**src/rtl/line_win_pkg.sv**
```systemverilog
// rtl/line_win_pkg.sv - shared types, codes and line-mask helper for the board win scanner
package line_win_pkg;

  typedef enum logic [1:0] {IDLE, SCAN, REPORT} state_e;

  localparam logic [1:0] WIN_NONE = 2'b00;
  localparam logic [1:0] WIN_A    = 2'b01;
  localparam logic [1:0] WIN_B    = 2'b10;

  // Upper bound on board size so the mask helper can return a fixed-width vector.
  localparam int MAX_N  = 8;
  localparam int MASK_W = MAX_N * MAX_N;

  function automatic int num_lines(input int n);
    return 2 * n + 2;
  endfunction

  function automatic int idx_width(input int n);
    return $clog2(2 * n + 2);
  endfunction

  // Cell (r,c) with r=0 top, c=0 left lives at bit n*n-1-(r*n+c).
  function automatic logic [MASK_W-1:0] line_mask(input int n, input int idx);
    logic [MASK_W-1:0] m;
    logic              on;
    m = '0;
    for (int r = 0; r < MAX_N; r++) begin
      for (int c = 0; c < MAX_N; c++) begin
        on = 1'b0;
        if (r < n && c < n) begin
          if (idx < n)           on = (r == idx);
          else if (idx < 2 * n)  on = (c == idx - n);
          else if (idx == 2 * n) on = (r == c);
          else                   on = (r + c == n - 1);
        end
        if (on) m = m | (MASK_W'(1) << (n * n - 1 - (r * n + c)));
      end
    end
    return m;
  endfunction

endpackage

```
**src/rtl/line_mask_gen.sv**
```systemverilog
// rtl/line_mask_gen.sv - combinational line index to N*N cell mask
module line_mask_gen
  import line_win_pkg::*;
#(
  parameter int N = 3
) (
  input  logic [idx_width(N)-1:0] idx,
  output logic [N*N-1:0]          mask
);

  logic [MASK_W-1:0] full_mask;
  logic              unused_mask_bits;

  always_comb begin
    full_mask        = line_mask(N, int'(idx));
    mask             = full_mask[N*N-1:0];
    unused_mask_bits = ^full_mask;
  end

endmodule

```
**src/rtl/line_win_scanner.sv**
```systemverilog
// rtl/line_win_scanner.sv - sequential N x N win/draw/conflict scanner, one line per cycle
module line_win_scanner
  import line_win_pkg::*;
#(
  parameter int N = 3
) (
  input  logic             clk,
  input  logic             rst_n,
  input  logic             start,
  input  logic [N*N-1:0]   ain,
  input  logic [N*N-1:0]   bin,
  output logic             busy,
  output logic             done,
  output logic [2*N+1:0]   win_line,
  output logic [1:0]       winner,
  output logic             draw,
  output logic             conflict
);

  localparam int L  = num_lines(N);
  localparam int IW = idx_width(N);
  localparam int C  = N * N;

  state_e          state_q, state_d;
  logic [IW-1:0]   idx_q, idx_d;
  logic            drain_q, drain_d;
  logic [C-1:0]    a_q, a_d, b_q, b_d;
  logic            a_any_q, a_any_d, b_any_q, b_any_d;
  logic [IW-1:0]   a_first_q, a_first_d, b_first_q, b_first_d;
  logic [L-1:0]    win_line_q, win_line_d;
  logic [1:0]      winner_q, winner_d;
  logic            draw_q, draw_d;
  logic            conflict_q, conflict_d;

  logic [C-1:0]    mask;
  logic            a_hit, b_hit;

  line_mask_gen #(.N(N)) u_mask (
    .idx  (idx_q),
    .mask (mask)
  );

  assign a_hit = ((a_q & mask) == mask);
  assign b_hit = ((b_q & mask) == mask);

  always_comb begin
    state_d    = state_q;
    idx_d      = idx_q;
    drain_d    = drain_q;
    a_d        = a_q;
    b_d        = b_q;
    a_any_d    = a_any_q;
    b_any_d    = b_any_q;
    a_first_d  = a_first_q;
    b_first_d  = b_first_q;
    win_line_d = win_line_q;
    winner_d   = winner_q;
    draw_d     = draw_q;
    conflict_d = conflict_q;

    case (state_q)
      IDLE: begin
        if (start) begin
          a_d       = ain;
          b_d       = bin;
          a_any_d   = 1'b0;
          b_any_d   = 1'b0;
          a_first_d = '0;
          b_first_d = '0;
          idx_d     = '0;
          drain_d   = 1'b0;
          state_d   = SCAN;
        end
      end
      SCAN: begin
        // After the last line is tested one extra cycle folds the hit registers into the results.
        if (drain_q) begin
          state_d    = REPORT;
          conflict_d = (|(a_q & b_q)) | (a_any_q & b_any_q);
          if (a_any_q) begin
            win_line_d = L'(1) << a_first_q;
            winner_d   = WIN_A;
          end else if (b_any_q) begin
            win_line_d = L'(1) << b_first_q;
            winner_d   = WIN_B;
          end else begin
            win_line_d = '0;
            winner_d   = WIN_NONE;
          end
          draw_d = (&(a_q | b_q)) & ~a_any_q & ~b_any_q & ~conflict_d;
        end else begin
          if (a_hit && !a_any_q) begin
            a_any_d   = 1'b1;
            a_first_d = idx_q;
          end
          if (b_hit && !b_any_q) begin
            b_any_d   = 1'b1;
            b_first_d = idx_q;
          end
          if (idx_q == IW'(L - 1)) drain_d = 1'b1;
          else                     idx_d   = idx_q + 1'b1;
        end
      end
      REPORT:  state_d = IDLE;
      default: state_d = IDLE;
    endcase
  end

  always_ff @(posedge clk or negedge rst_n) begin
    if (!rst_n) begin
      state_q    <= IDLE;
      idx_q      <= '0;
      drain_q    <= 1'b0;
      a_q        <= '0;
      b_q        <= '0;
      a_any_q    <= 1'b0;
      b_any_q    <= 1'b0;
      a_first_q  <= '0;
      b_first_q  <= '0;
      win_line_q <= '0;
      winner_q   <= WIN_NONE;
      draw_q     <= 1'b0;
      conflict_q <= 1'b0;
    end else begin
      state_q    <= state_d;
      idx_q      <= idx_d;
      drain_q    <= drain_d;
      a_q        <= a_d;
      b_q        <= b_d;
      a_any_q    <= a_any_d;
      b_any_q    <= b_any_d;
      a_first_q  <= a_first_d;
      b_first_q  <= b_first_d;
      win_line_q <= win_line_d;
      winner_q   <= winner_d;
      draw_q     <= draw_d;
      conflict_q <= conflict_d;
    end
  end

  assign busy     = (state_q != IDLE);
  assign done     = (state_q == REPORT);
  assign win_line = win_line_q;
  assign winner   = winner_q;
  assign draw     = draw_q;
  assign conflict = conflict_q;

endmodule

```
**config.mk**
```make
export PLATFORM = ihp-sg13g2
export DESIGN_NAME = line_win_scanner
export DESIGN_NICKNAME = d
export VERILOG_FILES = /design/src/rtl/line_win_pkg.sv /design/src/rtl/line_mask_gen.sv /design/src/rtl/line_win_scanner.sv
export SDC_FILE = /design/constraint.sdc
export NUM_CORES = 1
export LEC_CHECK = 0
export BUFFER_PORTS_ARGS = -buffer_cell sg13g2_buf_2
export CAP_MARGIN = 40
export CORE_MARGIN = 20
export CORE_UTILIZATION = 46
export DETAILED_ROUTE_END_ITERATION = 10
export PLACE_DENSITY_LB_ADDON = 0.15
export RECOVER_POWER = 100
export SYNTH_ARGS = -nofsm -noshare
export SYNTH_HDL_FRONTEND = slang
export SYNTH_SLANG_ARGS = --single-unit
```
**constraint.sdc**
```tcl
create_clock -name clk -period 3.4 [get_ports clk]
set_input_delay 0.34 -clock clk [delete_from_list [all_inputs] [get_ports clk]]
set_output_delay 0.34 -clock clk [all_outputs]
set_load 0.02 [all_outputs]
```
==> results.cfg <==
[run_status]
status = finished, final reports clean

[routing]
wl_per_cell_um = 24.23
drc = 0
routed_wl_um = 7026
vias = 1749
initialDrtViolationCount = 92
drtPass1Iterations = 4
avgViaCountPerCell = 6.031
ant_nets = 0

[floorplan]
initial_core_util = 0.4827
top_level_ports = 35
tapCellCount = 0
die_y_um = 134.9
num_rows = 24
dieArea_um2 = 18190
core_area_um2 = 8578
dieWidth_um = 134.9

[clocking]
clk_latency_ns = 0.23
cts_resized = 0
cts_buffer_depth = 2
cts_root_buffer = buf_4
cts_buffers = 9
cts_tree = done
cts.sinks = 44
clkTransAtPathRegs_ns = 0.05
cts_hold_buf = 0
postCtsSetupBuffers = 0
htree_levels = 3

[power]
cellLeakagePower_nw = 268.7
ir_drop_mv = 1.866
power.density_nw_per_um2 = 425.5
switchingPower_mw = 0.5639
pwr-share-clk = 0.111
power_switching_share = 0.2902
pwr-share-seq = 0.571
power.total_mw = 1.943
p_int_mw = 1.379
comb_power_share = 0.318

[placed_design]
portBuffers = 34
hpwl_um = 5486
gp_congestion = 0.4730
placedCellCount = 277

[yosys]
ys.flop_type = dfrbpq_1
synth_fp_nets = 256
yosys.area.top_type = dfrbpq_1
synth_top_area_frac = 0.5207
yosysWarningCount = 1
syn_area_um2 = 4140
synth_area_leaders = dfrbpq_1 52%, mux2_1 12%, o21ai_1 6.4%, nor2_1 4.0%, a22oi_1 3.9%
syn_avg_cell_area_um2 = 17.62
ys_ff_latch = 44
synth_cells = 235
ys_seq_area_frac = 0.5207
ys_types = 27

[critical_path]
start_kind = flip-flop
rrSetupSlack_ns = 1.63
cp_data_required_time_ns = 3.51
rr_endpoint = a_first_q[0]
crit_fanout = 8
path_delay_family = buffers and inverters
crit_buf_inv = 3
path_common_cell = buf_1
critPathMaxStageDelay_ns = 0.39
cp-end-kind = flip-flop
slowest_stage = nor4_1
crit_chain = buf_1 > buf_1 > buf_1 > o21ai_1 > a22oi_1 > o21ai_1 > nor4_1 > mux2_1
worstReg2RegStart = idx_q[2]
cp_data_arrival_time_ns = 1.89
cp-startpoint = idx_q[2]
crit_cells = 8
r2r_cells = 8
worstSetupPathType = reg2reg

[global_route]
antenna_found_initial = 0
grt_first_pass_wirelength_um = 11300
grt_start_max_net_pins = 9
grt_pass1_vias = 1790
track_usage = 0.05661
grt_overflow_total = 0

[timing]
finalSetupViolations = 0
fin_crit_ns = 1.773
clock-skew-final_ns = 0.005136
maxSlewViolCount = 0
hold_viol_final = 0
setup_tns_ns = 0
rsz0062_at_grt = no
worstMarginPinSlew_ns = 0.4816
fin_crit_sh = 0.5215
fmax_mhz = 564.0
drv_fanout = 0
maxSlewHeadroom = 0.8079

[min_path]
hold_start = bin[8]
holdPathStages = 3
hold_end = b_q[8]
min_path_type = in2reg

[finish]
stdcell_count = 290
antenna_cells = 0
layout.nets = 309
drive_gt1_frac = 0.09655
areaGrowthSynthToFinish_pct = 10.30

[run]
drv_cap = 0
==> layer usage <==
metal,global-route usage,vias up,wire [um]
Metal1,-,966,-
Metal2,0.1352,761,3534
Metal3,0.09542,22,3396
Metal4,0.0005270,0,94
Metal5,0,-,0
==> through the flow <==
step	setup WS [ns]	area [um^2]	utilization	hold slack (ns)
3_5_place_dp	1.747	4458	0.5197	0.2766
6_report	1.627	4567	0.5324	0.2640
5_1_grt	1.501	4567	0.5324	0.2489
3_3_place_gp	1.769	4458	0.5197	0.2729
2_1_floorplan	2.244	4140	-	0.2881
4_1_cts	1.812	4610	0.5374	0.2538
==> cells in the mapped netlist (all sizes together) (2+ instances only) <==
library cell and number:
a22oi 15, nand4 3, o21ai 29, and2 5, buf 12, a21oi 8, nand3 3, nor2 23
nand2 22, inv 7, nor4 4, mux2 27, nor2b 17, nor3 2, nand2b 5, dfrbpq 44
or2 2, a21o 3
==> cell usage in the layout (no fill, tap or decap) <==
cell / count
xor2_1: 1
nor2_1: 23
a221oi_1: 1
inv_1: 11
and2_1: 5
a21oi_1: 8
nor4_1: 4
nor3_1: 2
or2_1: 2
nand2b_1: 5
buf_1: 35
o21ai_1: 29
a22oi_1: 15
buf_4: 9
nand3_1: 3
nand4_1: 3
nand3b_1: 1
a21o_1: 3
nor2b_1: 17
mux2_1: 27
buf_2: 19
nand2_1: 22
dfrbpq_1: 44
and4_1: 1
==> registers in the layout, summed over array words and instances, names as in the netlist, 2 cells and up <==
| signal | cells |
|---|---|
| win_line | 8 |
| b_first_q | 3 |
| idx_q | 3 |
| b_q | 9 |
| a_first_q | 3 |
| state_q | 2 |
| winner | 2 |
| a_q | 9 |
==> worst min-delay path: stages <==
cell and delay [ns]:
buf_2 0.06, nand2_1 0.03, o21ai_1 0.04
==> kinds of logic (layout without fill, tap and decap cells) <==
logic type,Yosys count,count (layout),synth area share
AO/OA/AOI/OAI,56,56,0.1344
multiplexers,27,27,0.1183
AND/OR/NAND/NOR,88,88,0.1810
buffers and inverters,19,74,0.04207
flip-flops,44,44,0.5207
XOR/XNOR,1,1,0.003506
==> worst max path at each step <==
| stage | to | slack (ns) |
|---|---|---|
| global route | a_first_q[0] | 1.50 |
| finish | a_first_q[0] | 1.63 |
| CTS | a_first_q[0] | 1.81 |
| global placement | b_q[6] | 1.77 |
| detailed placement | b_q[6] | 1.75 |
| floorplan | a_first_q[2] | 2.24 |
==> power groups by stage <==
| stage | clock, mW | sequential [mW] | combinational [mW] |
|---|---|---|---|
| 6_report | 0.216 | 1.11 | 0.617 |
| 5_1_grt | 0.245 | 1.13 | 0.684 |
| 4_1_cts | 0.223 | 1.11 | 0.634 |
| 3_5_place_dp | 0 | 1.12 | 0.633 |
| 3_3_place_gp | 0 | 1.12 | 0.628 |
| 2_1_floorplan | 0 | 1.09 | 0.513 |
==> cell type report <==
class | count | area [um^2]
repair buffers | 54 | 426.4
clock inverters | 4 | 21.77
clock buffers | 9 | 130.6
fillers | 495 | 4012
multi-input cells | 172 | 1794
inverters | 7 | 38.10
flip-flops and latches | 44 | 2156
(Power assumes the default switching activity.)
